==> src/rtl/rr_channel_arbiter.sv <==
// Four-requester round-robin burst arbiter driving one shared data channel to paired destinations.
// Define ARB_TIMEOUT_EN to force release of a granted requester that stalls TIMEOUT cycles.
module rr_channel_arbiter #(
   parameter int WIDTH   = 8,
   parameter int TIMEOUT = 16
) (
   input  logic                 clk,
   input  logic                 rst_n,
   input  logic [3:0]           in_valid,
   input  logic [4*WIDTH-1:0]   in_data,
   input  logic [3:0]           in_last,
   output logic [3:0]           in_ready,
   output logic [3:0]           out_valid,
   output logic [WIDTH-1:0]     out_data,
   output logic                 out_last,
   input  logic [3:0]           out_ready,
   output logic [1:0]           sel,
   output logic [3:0]           grant,
   output logic                 timeout_err
);

   typedef enum logic {IDLE, BUSY} state_t;

   state_t     state_q, state_d;
   logic [3:0] grant_q, grant_d;
   logic [1:0] sel_q, sel_d;
   logic [1:0] rrPtr_q, rrPtr_d;
   logic [1:0] winner;
   logic [1:0] idx;
   logic       xfer;
   logic       timeoutHit;

   assign xfer = (state_q == BUSY) && in_valid[sel_q] && out_ready[sel_q];

   // Scan from the highest offset down so the requester closest to rrPtr wins.
   always_comb begin
      winner = rrPtr_q;
      idx    = rrPtr_q;
      for (int k = 3; k >= 0; k--) begin
         idx = rrPtr_q + 2'(k);
         if (in_valid[idx]) begin
            winner = idx;
         end
      end
   end

`ifdef ARB_TIMEOUT_EN
   localparam int CNT_W = $clog2(TIMEOUT + 1);

   logic [CNT_W-1:0] stallCnt_q, stallCnt_d;
   logic             timeoutErr_q, timeoutErr_d;

   always_comb begin
      stallCnt_d   = '0;
      timeoutErr_d = 1'b0;
      timeoutHit   = 1'b0;
      if (state_q == BUSY) begin
         if (stallCnt_q == CNT_W'(TIMEOUT)) begin
            timeoutHit   = 1'b1;
            timeoutErr_d = 1'b1;
         end else if (!xfer) begin
            stallCnt_d = stallCnt_q + CNT_W'(1);
         end
      end
   end

   always_ff @(posedge clk) begin
      if (!rst_n) begin
         stallCnt_q   <= '0;
         timeoutErr_q <= 1'b0;
      end else begin
         stallCnt_q   <= stallCnt_d;
         timeoutErr_q <= timeoutErr_d;
      end
   end

   assign timeout_err = timeoutErr_q;
`else
   assign timeoutHit  = 1'b0;
   assign timeout_err = 1'b0;
`endif

   always_comb begin
      state_d = state_q;
      grant_d = grant_q;
      sel_d   = sel_q;
      rrPtr_d = rrPtr_q;
      case (state_q)
         IDLE: begin
            if (|in_valid) begin
               state_d = BUSY;
               grant_d = 4'b0001 << winner;
               sel_d   = winner;
               rrPtr_d = winner + 2'd1;
            end
         end
         BUSY: begin
            if (timeoutHit || (xfer && in_last[sel_q])) begin
               state_d = IDLE;
               grant_d = '0;
            end
         end
         default: begin
            state_d = IDLE;
            grant_d = '0;
         end
      endcase
   end

   always_ff @(posedge clk) begin
      if (!rst_n) begin
         state_q <= IDLE;
         grant_q <= '0;
         sel_q   <= '0;
         rrPtr_q <= '0;
      end else begin
         state_q <= state_d;
         grant_q <= grant_d;
         sel_q   <= sel_d;
         rrPtr_q <= rrPtr_d;
      end
   end

   // Channel mux/demux; forced quiet during reset so nothing leaks from an abandoned burst.
   always_comb begin
      in_ready  = '0;
      out_valid = '0;
      out_data  = '0;
      out_last  = 1'b0;
      if (rst_n && (state_q == BUSY)) begin
         out_valid[sel_q] = in_valid[sel_q];
         in_ready[sel_q]  = out_ready[sel_q];
         out_data         = in_data[int'(sel_q)*WIDTH +: WIDTH];
         out_last         = in_last[sel_q];
      end
   end

   assign grant = grant_q;
   assign sel   = sel_q;

endmodule

==> config.mk <==
export PLATFORM = ihp-sg13g2
export DESIGN_NAME = rr_channel_arbiter
export DESIGN_NICKNAME = d
export VERILOG_FILES = /design/src/rtl/rr_channel_arbiter.sv
export SDC_FILE = /design/constraint.sdc
export NUM_CORES = 1
export LEC_CHECK = 0
export ABC_AREA = 1
export CORE_UTILIZATION = 40
export DETAILED_ROUTE_END_ITERATION = 10
export DONT_BUFFER_PORTS = 1
export PLACE_DENSITY_LB_ADDON = 0.05
export SLEW_MARGIN = 30
export SYNTH_ARGS = -nofsm -noshare
export SYNTH_HDL_FRONTEND = slang
export SYNTH_SLANG_ARGS = --single-unit
==> constraint.sdc <==
create_clock -name clk -period 2.7 [get_ports clk]
set_input_delay 0.405 -clock clk [delete_from_list [all_inputs] [get_ports clk]]
set_output_delay 0.405 -clock clk [all_outputs]
set_load 0.05 [all_outputs]
**Word-level counts from Yosys, hierarchy flattened**

Index checks and enable logic that the tools add are counted.

- Add/subtract/negate cells: 4
- Order comparisons: 6
- Equality and inequality tests: 2
- Shift operators: 2
- Mux-type cells: 30
- Bitwise operators: 3
- Reductions and logical operators: 8

Operators with widths:

| cell | count |
|---|---|
| 32-bit by 6-bit variable part select with 8-bit output | 1 |
| 4-bit two-way mux | 4 |
| 2-bit by 3-bit < comparator with 1-bit output, second input constant | 5 |
| 1-bit binary-select mux with 2-bit select | 7 |
| 1-bit two-way mux | 11 |
| 4-bit bitwise AND | 2 |
| 2-bit two-way mux | 4 |
| 8-bit two-way mux | 1 |
| 4-bit case mux with 2 select lines | 1 |
| 1-bit logical AND | 5 |
| 2-bit by 1-bit adder with 2-bit output, second input constant | 2 |
| 2-bit adder, second input constant | 2 |
| 2-bit AND reduction | 2 |
| 4-bit OR reduction | 1 |
| 1-bit by 2-bit << shifter with 4-bit output, first input constant | 1 |
| 1-bit demux with 2-bit select | 1 |
| 2-bit by 1-bit greater-or-equal comparator with 1-bit output, second input constant | 1 |
| 2-bit by 1-bit inequality test with 1-bit output, second input constant | 1 |
| 2-bit inequality test, second input constant | 1 |
| 1-bit case mux with 2 select lines | 1 |
| 1-bit NOT | 1 |

- Bits in registers: 9
- Input bits: 46

**Logic depth before layout (Yosys ltp)**

Gate-level depths: netlist of run 1.

- Depth in word-level cells: 10
- Depth in mapped cells: 14
- Gate-level depth less buffers: 13

**Worst setup path before layout of run 1**

No wires, ideal clock.

- Path kind: flip-flop to output port
- Start: register sel_q[1], in the netlist sel[1]
- End: output in_ready[0]
- Arrival time: 1.254 ns
- Slack: 1.041 ns
- Cell stages (with the launch flop): 8
- Buffers on the path: 1
- Path through: dfrbpq_1 > nand2_2 > inv_2 > buf_8 > nand2_1 > o21ai_1 > nor3_2 > nor3_1

- Word-level cells in the longest chain between the ends: 6

Ends and longest elaborated chain:

| element | RTL line | text |
|---|---|---|
| from (decl) | 26 | `logic [1:0] sel_q, sel_d;` |
| from (signal assigned) | 119 | `sel_q <= sel_d;` |
| 2-bit by 3-bit < comparator with 1-bit output (implied by the code) / 2-bit by 1-bit greater-or-equal comparator with 1-bit output (equally long branches) | 132 | `in_ready[sel_q] = out_ready[sel_q];` |
| 1-bit logical AND (implied by the code) | 132 |  |
| 1-bit two-way mux (implied by the code) | 132 |  |
| 1-bit demux with 2-bit select | 132 |  |
| 4-bit bitwise AND (no source line) (*) | n/a |  |
| 4-bit two-way mux (*) | 130 | `if (rst_n && (state_q == BUSY)) begin` |
| to (decl) | 12 | `output logic [3:0] in_ready,` |

Mark *: on every way between the ends. The rest lies on a longest branch, timed or not. The select of a mux whose other input is x is not followed.

**Worst setup path in the final report of run 1**

- Start: register sel_q[1], in the netlist sel[1]
- End: output out_data[7]

- Word-level cells in the longest chain between the ends: 2

Ends and longest elaborated chain:

| element | RTL line | text |
|---|---|---|
| 32-bit by 6-bit variable part select with 8-bit output | 133 | `out_data = in_data[int'(sel_q)*WIDTH +: WIDTH];` |
| 8-bit two-way mux | 130 |  |
| to (decl) | 14 | `output logic [WIDTH-1:0] out_data,` |

No other way between the ends.

==> reports/summary.txt, run 1 <==
Rows -> 18
maximum fanout along the worst path -> 8
Num CTS Buffers -> 3
Final WS setup -> 0.7411 ns
chip width -> 105.1 um
CP Buf/Inv Count -> 1
Yosys reg bits -> 9
CP cell instances -> nand2b_1 > buf_1 > o21ai_1 > a221oi_1 > nor2_1
Syn Inst Count -> 175
count leader, synth -> nand2_1
Synth Warn # -> 1
crit end category -> output port
Antenna Nets Post-Route -> 0
Final min period -> 1.959 ns
Final GP Congestion -> 0.4764
Via Count -> 1122
Synth cell types -> 25
slew of the pin with the lowest slew margin -> 0.4698 ns
period utilization -> 72.55%
Routed WL -> 4731 um
drt first-iter violations -> 41
Metal3 routed WL -> 2151 um
Mapped Area -> 1963 um^2
DP Area -> 1994 um^2
Lkg Pwr -> 168.6 nW
DP Worst Slack -> 0.9039 ns
cells on worst reg2reg path -> 8
Synth top area share -> 22.46%
startpoint types -> flip-flop
initial antenna violation count -> 0
Routed WL per cell -> 24.14 um
CTS root buffer -> buf_4
TritonCTS clock tree -> done
Tapcells -> 0
Slowest cell on crit path -> dfrbpq_1
Total GRT Usage -> 5.877%
register area share after synthesis -> 22.46%
# placed instances -> 192
Setup Buffers After CTS -> 0
RSZ-0062 raised after global routing -> no
Max stage delay on crit path -> 0.39 ns
max-fanout violation count -> 0
# fillers -> 331
Clk Latency, worst-skew pair -> 0.17 ns
PortBufs -> 0
pin count of the biggest net entering global routing -> 9
final HPWL from detailed placement -> 4186 um
worst relative slew slack -> 81.26%
CP arrival -> 1.55 ns
clock skew -> 0.001884 ns
largest cells by area after synthesis -> dfrbpq_1 (22%), nand2_1 (14%), nor2_1 (8.1%), a221oi_1 (6.7%), nand2_2 (5.5%)
Hold WC Path Type -> in2reg
global route overflow -> 0
final design utilization -> 43.14%
Worst R2R Setup Slack -> 1.24 ns
power per cell area -> 388.4 nW/um^2
run status -> finished clean
Hold Fails Final Rpt -> 0
Hold Path Depth -> 2
Die ar. -> 11040 um^2
WP depth -> 5
VDD IR max -> 0.004123 V
cell taking the most area after synthesis -> dfrbpq_1
top_reg_cell synth -> dfrbpq_1
wire length on Metal2 -> 2461 um
initial core utilization -> 41.46%
post-route cell area -> 2043 um^2
nets -> 243
Post-CTS Hold Fix Bufs -> 0
# Max-Cap Violations -> 0
# DRC -> 0
Slew Viols, Final -> 0
fraction of layout cells with a size suffix above 1 -> 12.24%
clock sinks -> 9
# setup viols final -> 0
Commonest cells post-synth -> nand2_1 (37), nor2_1 (22), inv_1 (16)
kind of critical path -> reg2out
Die H -> 105.1 um
H-Tree Depth -> 1
vias per cell -> 5.724
Metal4 wire len -> 118 um
Ant. Diodes -> 0
Finished Layout Cells -> 196
post_cts resized -> 0
TNS Setup -> 0 ns
synthesis-to-finish area growth -> 4.066%
clock slew at reported path FFs -> 0.04 ns
f_max -> 510.5 MHz
Mean Syn Cell Area -> 11.22 um^2
highest routed layer -> Metal4
CP delay by family, top -> simple AND/OR/NAND/NOR gates
I/O pin count -> 70
Required @ worst endpoint -> 2.30 ns
first-pass GRT wire length -> 7243 um
first drt pass iteration count -> 4
vias in the first global route -> 1121
clock buffer depth -> 2
total core area -> 4736 um^2
final cells by class:
cell class,instances,area (um^2),area share (%)
Clock buffer,3,43.55,2.131
Clock inverter,1,5.443,0.2664
Inverter,21,134.3,6.572
Multi-Input combinational cell,137,1237,60.57
Sequential cell,9,440.9,21.58
Tie cell,10,72.58,3.552
Timing Repair Buffer,15,108.9,5.329
path summary, 6_finish.rpt:
check                end     from
max          out_data[7]   sel[1]
min           rrPtr_q[0]    rst_n
max reg2reg     grant[0]   sel[0]
min reg2reg      state_q  state_q
state kept, by name, summed over array words and instances (netlist names):
signal   count
state_q      1
grant        4
rrPtr_q      2
sel          2
layer usage:
| layer | up-vias | GRT usage, % |
|---|---|---|
| Metal1 | 611 | - |
| Metal2 | 484 | 14.83 |
| Metal3 | 27 | 9.352 |
| Metal4 | 0 | 0 |
| Metal5 | - | 0 |
layout by cell type, fill, tap and decap left out, types with 8 or more instances in the layout:
master and instances:
a21oi_1 10, a221oi_1 9, buf_1 15, dfrbpq_1 9, inv_1 17, nand2_1 37, nand2_2 10, nor2_1 22
nor2b_1 8, nor3_1 12, o21ai_1 11, tiehi 9
report_power, final:
part	total [mW]	switching (mW)	internal [mW]
logic	0.436	0.298	0.138
clock network	0.0723	0.0304	0.0418
registers	0.285	0.0569	0.228
total	0.793	0.386	0.408
cells by family (layout without fill, tap and decap cells):
kind of cell / Yosys count / after routing / synth area share (%)
AO/OA/AOI/OAI: 30 / 30 / 16.36
XOR/XNOR: 2 / 2 / 1.479
buffers and inverters: 27 / 40 / 13.77
flip-flops: 9 / 9 / 22.46
other: 2 / 10 / 0.7394
AND/OR/NAND/NOR: 105 / 105 / 45.19
through the flow:
step | total power [mW] | hold WS, ns
after floorplan | 0.6849 | 0.3244
after global placement | 0.7115 | 0.3604
after detailed placement | 0.7242 | 0.3596
after CTS | 0.7989 | 0.3310
after global routing | 0.8610 | 0.3362
final | 0.7934 | 0.3357
(Power assumes the default switching activity.)
==> run 2: changes to the inputs <==
Clock period 2.7 ns to 1.62 ns, I/O delays scaled along.
==> run 2 against run 1 <==
Compared with the run above:
- clock power rose by 66%
- sequential share of layout area shrank 1.1 points
- via count rose by 3.0%
- setup slack worse by 0.60 ns
- global-route usage hardly changed
- worst hold slack got worse by 0.17 ns
- utilization is 2.3 points higher
- sequential power is 65% higher
- critical path depth up 1
- largest power group unchanged
- highest routed layer unchanged
==> reports/summary.txt, run 2 (synthesis gave the netlist of run 1 again) <==
run status -> finished clean
clock skew -> 0.001778 ns
Tapcells -> 0
footprint of the multi-input gates -> 1237 um^2
Worst R2R Setup Slack -> 0.29 ns
Hold WC Path Type -> in2reg
TNS Setup -> 0 ns
slew of the pin with the lowest slew margin -> 0.2436 ns
Post-CTS Hold Fix Bufs -> 0
most frequent cells in the layout -> nand2_1 (37), nor2_1 (22), inv_1 (17), buf_2 (17), nor3_1 (12)
CP cell instances -> nand2b_1 > buf_1 > o21ai_1 > a221oi_1 > nor2_1 > buf_2
storage element area -> 440.9 um^2
Metal3 Usage GRT -> 9.218%
Hold Fails Final Rpt -> 0
Pint -> 0.7020 mW
# placed instances -> 203
# DRC -> 0
post_cts resized -> 0
Die H -> 105.1 um
VDD IR max -> 0.005948 V
initial antenna violation count -> 0
Rows -> 18
CP Buf/Inv Count -> 2
max-fanout violation count -> 0
maximum fanout along the worst path -> 8
cells on worst reg2reg path -> 11
# setup viols final -> 0
vias per cell -> 5.585
Slowest cell on crit path -> dfrbpq_1
power per cell area -> 626.5 nW/um^2
# Max-Cap Violations -> 0
RSZ-0062 raised after global routing -> no
combinational power share -> 56.3%
global route overflow -> 0
Clk network pwr share -> 8.9%
Die ar. -> 11040 um^2
CP delay by family, top -> buffers and inverters
Metal2 Usage GRT -> 15.15%
DP Area -> 2105 um^2
crit end category -> output port
Via Count -> 1156
kind of critical path -> reg2out
Num CTS Buffers -> 3
PortBufs -> 0
crit path from -> sel[0]
Max stage delay on crit path -> 0.23 ns
Lkg Pwr -> 167.4 nW
total core area -> 4736 um^2
I/O pin count -> 70
register share of total power -> 34.8%
Finished Layout Cells -> 207
nets -> 254
Routed WL per cell -> 23.19 um
Slew Viols, Final -> 0
most common cell after layout, fill and taps aside -> nand2_1
Routed WL -> 4801 um
Clk Latency, worst-skew pair -> 0.16 ns
period utilization -> 91.03%
Ant. Diodes -> 0
max reg flops -> 4
Final GP Congestion -> 0.4648
Total GRT Usage -> 5.906%
switching power -> 0.6472 mW
clock sinks -> 9
clock buffer depth -> 2
TritonCTS clock tree -> done
pin count of the biggest net entering global routing -> 9
# fillers -> 315
CTS root buffer -> buf_4
fraction of layout cells with a size suffix above 1 -> 19.81%
vias in the first global route -> 1121
f_max -> 678.1 MHz
post-route cell area -> 2154 um^2
final HPWL from detailed placement -> 4175 um
Worst setup endpoint -> out_data[5]
GR peak layer -> Metal2
WP depth -> 6
clock slew at reported path FFs -> 0.04 ns
Setup Buffers After CTS -> 0
worst relative slew slack -> 90.28%
Antenna Nets Post-Route -> 0
synthesis-to-finish area growth -> 9.704%
R2R Path End -> rrPtr_q[1]
Final min period -> 1.475 ns
first-pass GRT wire length -> 7336 um
CP arrival -> 1.23 ns
startpoint types -> flip-flop
chip width -> 105.1 um
H-Tree Depth -> 1
Global Route Metal4 Usage -> 0%
Required @ worst endpoint -> 1.38 ns
switch share -> 47.96%
drt first-iter violations -> 55
initial core utilization -> 41.46%
RR Startpoint -> rrPtr_q[0]
first drt pass iteration count -> 4
[run 2: worst reg2reg max path, stage delays in order (launching register included)]
cell and delay, ns:
dfrbpq_1 0.30, buf_1 0.15, nor2_1 0.06, nor3_1 0.15, nor2_1 0.07, nand2_1 0.05, nand2_2 0.06, nand3_1 0.07
nand3_1 0.15, nand2_1 0.06, nor2b_1 0.04, nor2b_1 0.05
[run 2: area by class of cell]
class	count	area share (%)
Clock inverter	1	0.2527
Clock buffer	3	2.022
Tie cell	10	3.370
Inverter	21	6.234
Sequential cell	9	20.47
Timing Repair Buffer	26	10.19
Multi-Input combinational cell	137	57.46
[run 2: worst min-delay path by stage]
stage | from | to | slack (ns) | cells after the start
global route | rst_n | rrPtr_q[0] | 0.17 | 2
floorplan | state_q | state_q | 0.32 | 2
global placement | rst_n | rrPtr_q[0] | 0.35 | 2
detailed placement | rst_n | rrPtr_q[0] | 0.34 | 2
CTS | rst_n | rrPtr_q[0] | 0.17 | 2
finish | rst_n | rrPtr_q[0] | 0.16 | 2
[run 2: per-layer routing]
layer | routed length, um | up-vias
Metal5 | 0 | -
Metal4 | 68 | 0
Metal3 | 2238 | 18
Metal2 | 2495 | 507
Metal1 | - | 631
[run 2: per-stage QoR]
stage | util [%] | setup WS, ns | hold WS (ns) | total power [mW]
floorplan | - | 0.1229 | 0.3244 | 1.141
global placement | 44.44 | 0.3624 | 0.3474 | 1.218
detailed placement | 44.44 | 0.3287 | 0.3430 | 1.230
CTS | 45.48 | 0.1531 | 0.1655 | 1.354
global route | 45.48 | 0.02295 | 0.1659 | 1.462
finish | 45.48 | 0.1454 | 0.1645 | 1.349
[run 2: power groups by stage]
stage / logic, mW / clock network [mW] / registers, mW
CTS: 0.760 / 0.124 / 0.471
detailed placement: 0.757 / 0 / 0.473
global placement: 0.746 / 0 / 0.472
floorplan: 0.669 / 0 / 0.472
global route: 0.848 / 0.137 / 0.478
finish: 0.760 / 0.120 / 0.469
==> run 3: changes to the inputs <==
Settings changed: CELL_PAD_IN_SITES_DETAIL_PLACEMENT set to 1, CELL_PAD_IN_SITES_GLOBAL_PLACEMENT set to 1.
==> run 3 against run 2 <==
Compared with the run above:
- combinational power grew 2%
- first-iteration DRC count shrank 18%
- non-clock buffer count is the same
- flip-flop and latch count is the same
- largest cell class unchanged
- setup slack gained 0.0068 ns
- sequential share of layout area is the same
- sequential power is essentially flat
- critical path depth shrank 1
- maximum frequency grew 0.46%
- largest power group unchanged
- via count grew 2.9%
- final area is the same
- global-route usage grew 0.65 points
==> reports/summary.txt, run 3 (synthesis gave the netlist of run 1 again) <==
global route overflow -> 0
PortBufs -> 0
# DRC -> 0
Hold Fails Final Rpt -> 0
total core area -> 4736 um^2
Routed WL per cell -> 26.04 um
clock sinks -> 9
Lkg Pwr -> 144.4 nW
Final GP Congestion -> 0.4488
max reg flops -> 4
# setup viols final -> 0
Hold WC Path Type -> in2reg
Rows -> 18
post_cts resized -> 0
Tapcells -> 0
Num CTS Buffers -> 3
clock buffer depth -> 2
final design utilization -> 45.48%
most common cell after layout, fill and taps aside -> nand2_1
Setup Buffers After CTS -> 0
drt first-iter violations -> 45
Clk Latency, worst-skew pair -> 0.17 ns
first drt pass iteration count -> 4
max-fanout violation count -> 0
Ant. Diodes -> 0
Slew Viols, Final -> 0
Required @ worst endpoint -> 1.38 ns
maximum fanout along the worst path -> 8
Die ar. -> 11040 um^2
f_max -> 681.3 MHz
# Max-Cap Violations -> 0
Total GRT Usage -> 6.559%
clock skew -> 0.0002587 ns
Die H -> 105.1 um
Final min period -> 1.468 ns
vias in the first global route -> 1199
Via Count -> 1190
CTS root buffer -> buf_4
I/O pin count -> 70
first-pass GRT wire length -> 7992 um
clock slew at reported path FFs -> 0.04 ns
H-Tree Depth -> 1
startpoint types -> flip-flop
# fillers -> 397
nets -> 254
TNS Setup -> 0 ns
Antenna Nets Post-Route -> 0
RSZ-0062 raised after global routing -> no
slew of the pin with the lowest slew margin -> 0.2408 ns
fraction of layout cells with a size suffix above 1 -> 19.81%
Post-CTS Hold Fix Bufs -> 0
TritonCTS clock tree -> done
CP arrival -> 1.22 ns
vias per cell -> 5.749
initial antenna violation count -> 0
kind of critical path -> reg2out
chip width -> 105.1 um
worst relative slew slack -> 90.40%
most frequent cells in the layout -> nand2_1 (37), nor2_1 (22), inv_1 (17), buf_2 (17), nor3_1 (12)
run status -> finished clean
synthesis-to-finish area growth -> 9.704%
hold_ws -> 0.1588 ns
Routed WL -> 5391 um
period utilization -> 90.61%
Final Power -> 1.369 mW
initial core utilization -> 41.46%
VDD IR max -> 0.003609 V
crit end category -> output port
power per cell area -> 635.7 nW/um^2
final HPWL from detailed placement -> 4699 um
pin count of the biggest net entering global routing -> 9
-- run 3: cell counts in the layout (fill, tap and decap cells not counted) --
No cell type changed its count.
-- run 3: layer usage --
| layer | track usage [%] | routed length (um) | part of all wire [%] |
|---|---|---|---|
| Metal4 | 0 | 63 | 1.2 |
| Metal3 | 9.552 | 2303 | 43 |
| Metal2 | 17.74 | 3025 | 56 |
| Metal5 | 0 | 0 | 0 |
-- run 3: worst paths after layout --
path               from     endpoint  slack, ns  cells after the start
max reg2reg  rrPtr_q[0]   rrPtr_q[1]       0.23                     11
min               rst_n   rrPtr_q[0]       0.16                      2
min reg2reg     state_q      state_q       0.36                      2
max              sel[0]  out_data[2]       0.15                      5
-- run 3: through the flow --
step	setup slack (ns)	cell area, um^2	std cells
final	0.1521	2154	207
after global routing	0.02140	2154	207
after CTS	0.1112	2154	207
after detailed placement	0.2473	2105	203
after global placement	0.2845	2105	203
after floorplan	0.1229	2021	183
-- run 3: worst max-delay path, cell delays in order, from the launching register on --
cell and delay [ns]:
dfrbpq_1 0.26, nand2b_1 0.21, inv_1 0.21, a221oi_1 0.12, nor2_1 0.08, buf_2 0.16
-- run 3: final cells by class --
type                       count  area [um^2]  area share [%]
clock inverter                 1        5.443          0.2527
tie                           10        72.58           3.370
multi-input combinational    137         1237           57.46
inverter                      21        134.3           6.234
timing repair buffer          26        219.5           10.19
sequential                     9        440.9           20.47
clock buffer                   3        43.55           2.022
-- run 3: power breakdown --
part	switching, mW	internal [mW]	total, mW
sequential	0.0873	0.380	0.467
clock	0.0543	0.0698	0.124
combinational	0.525	0.253	0.778
total	0.667	0.702	1.37
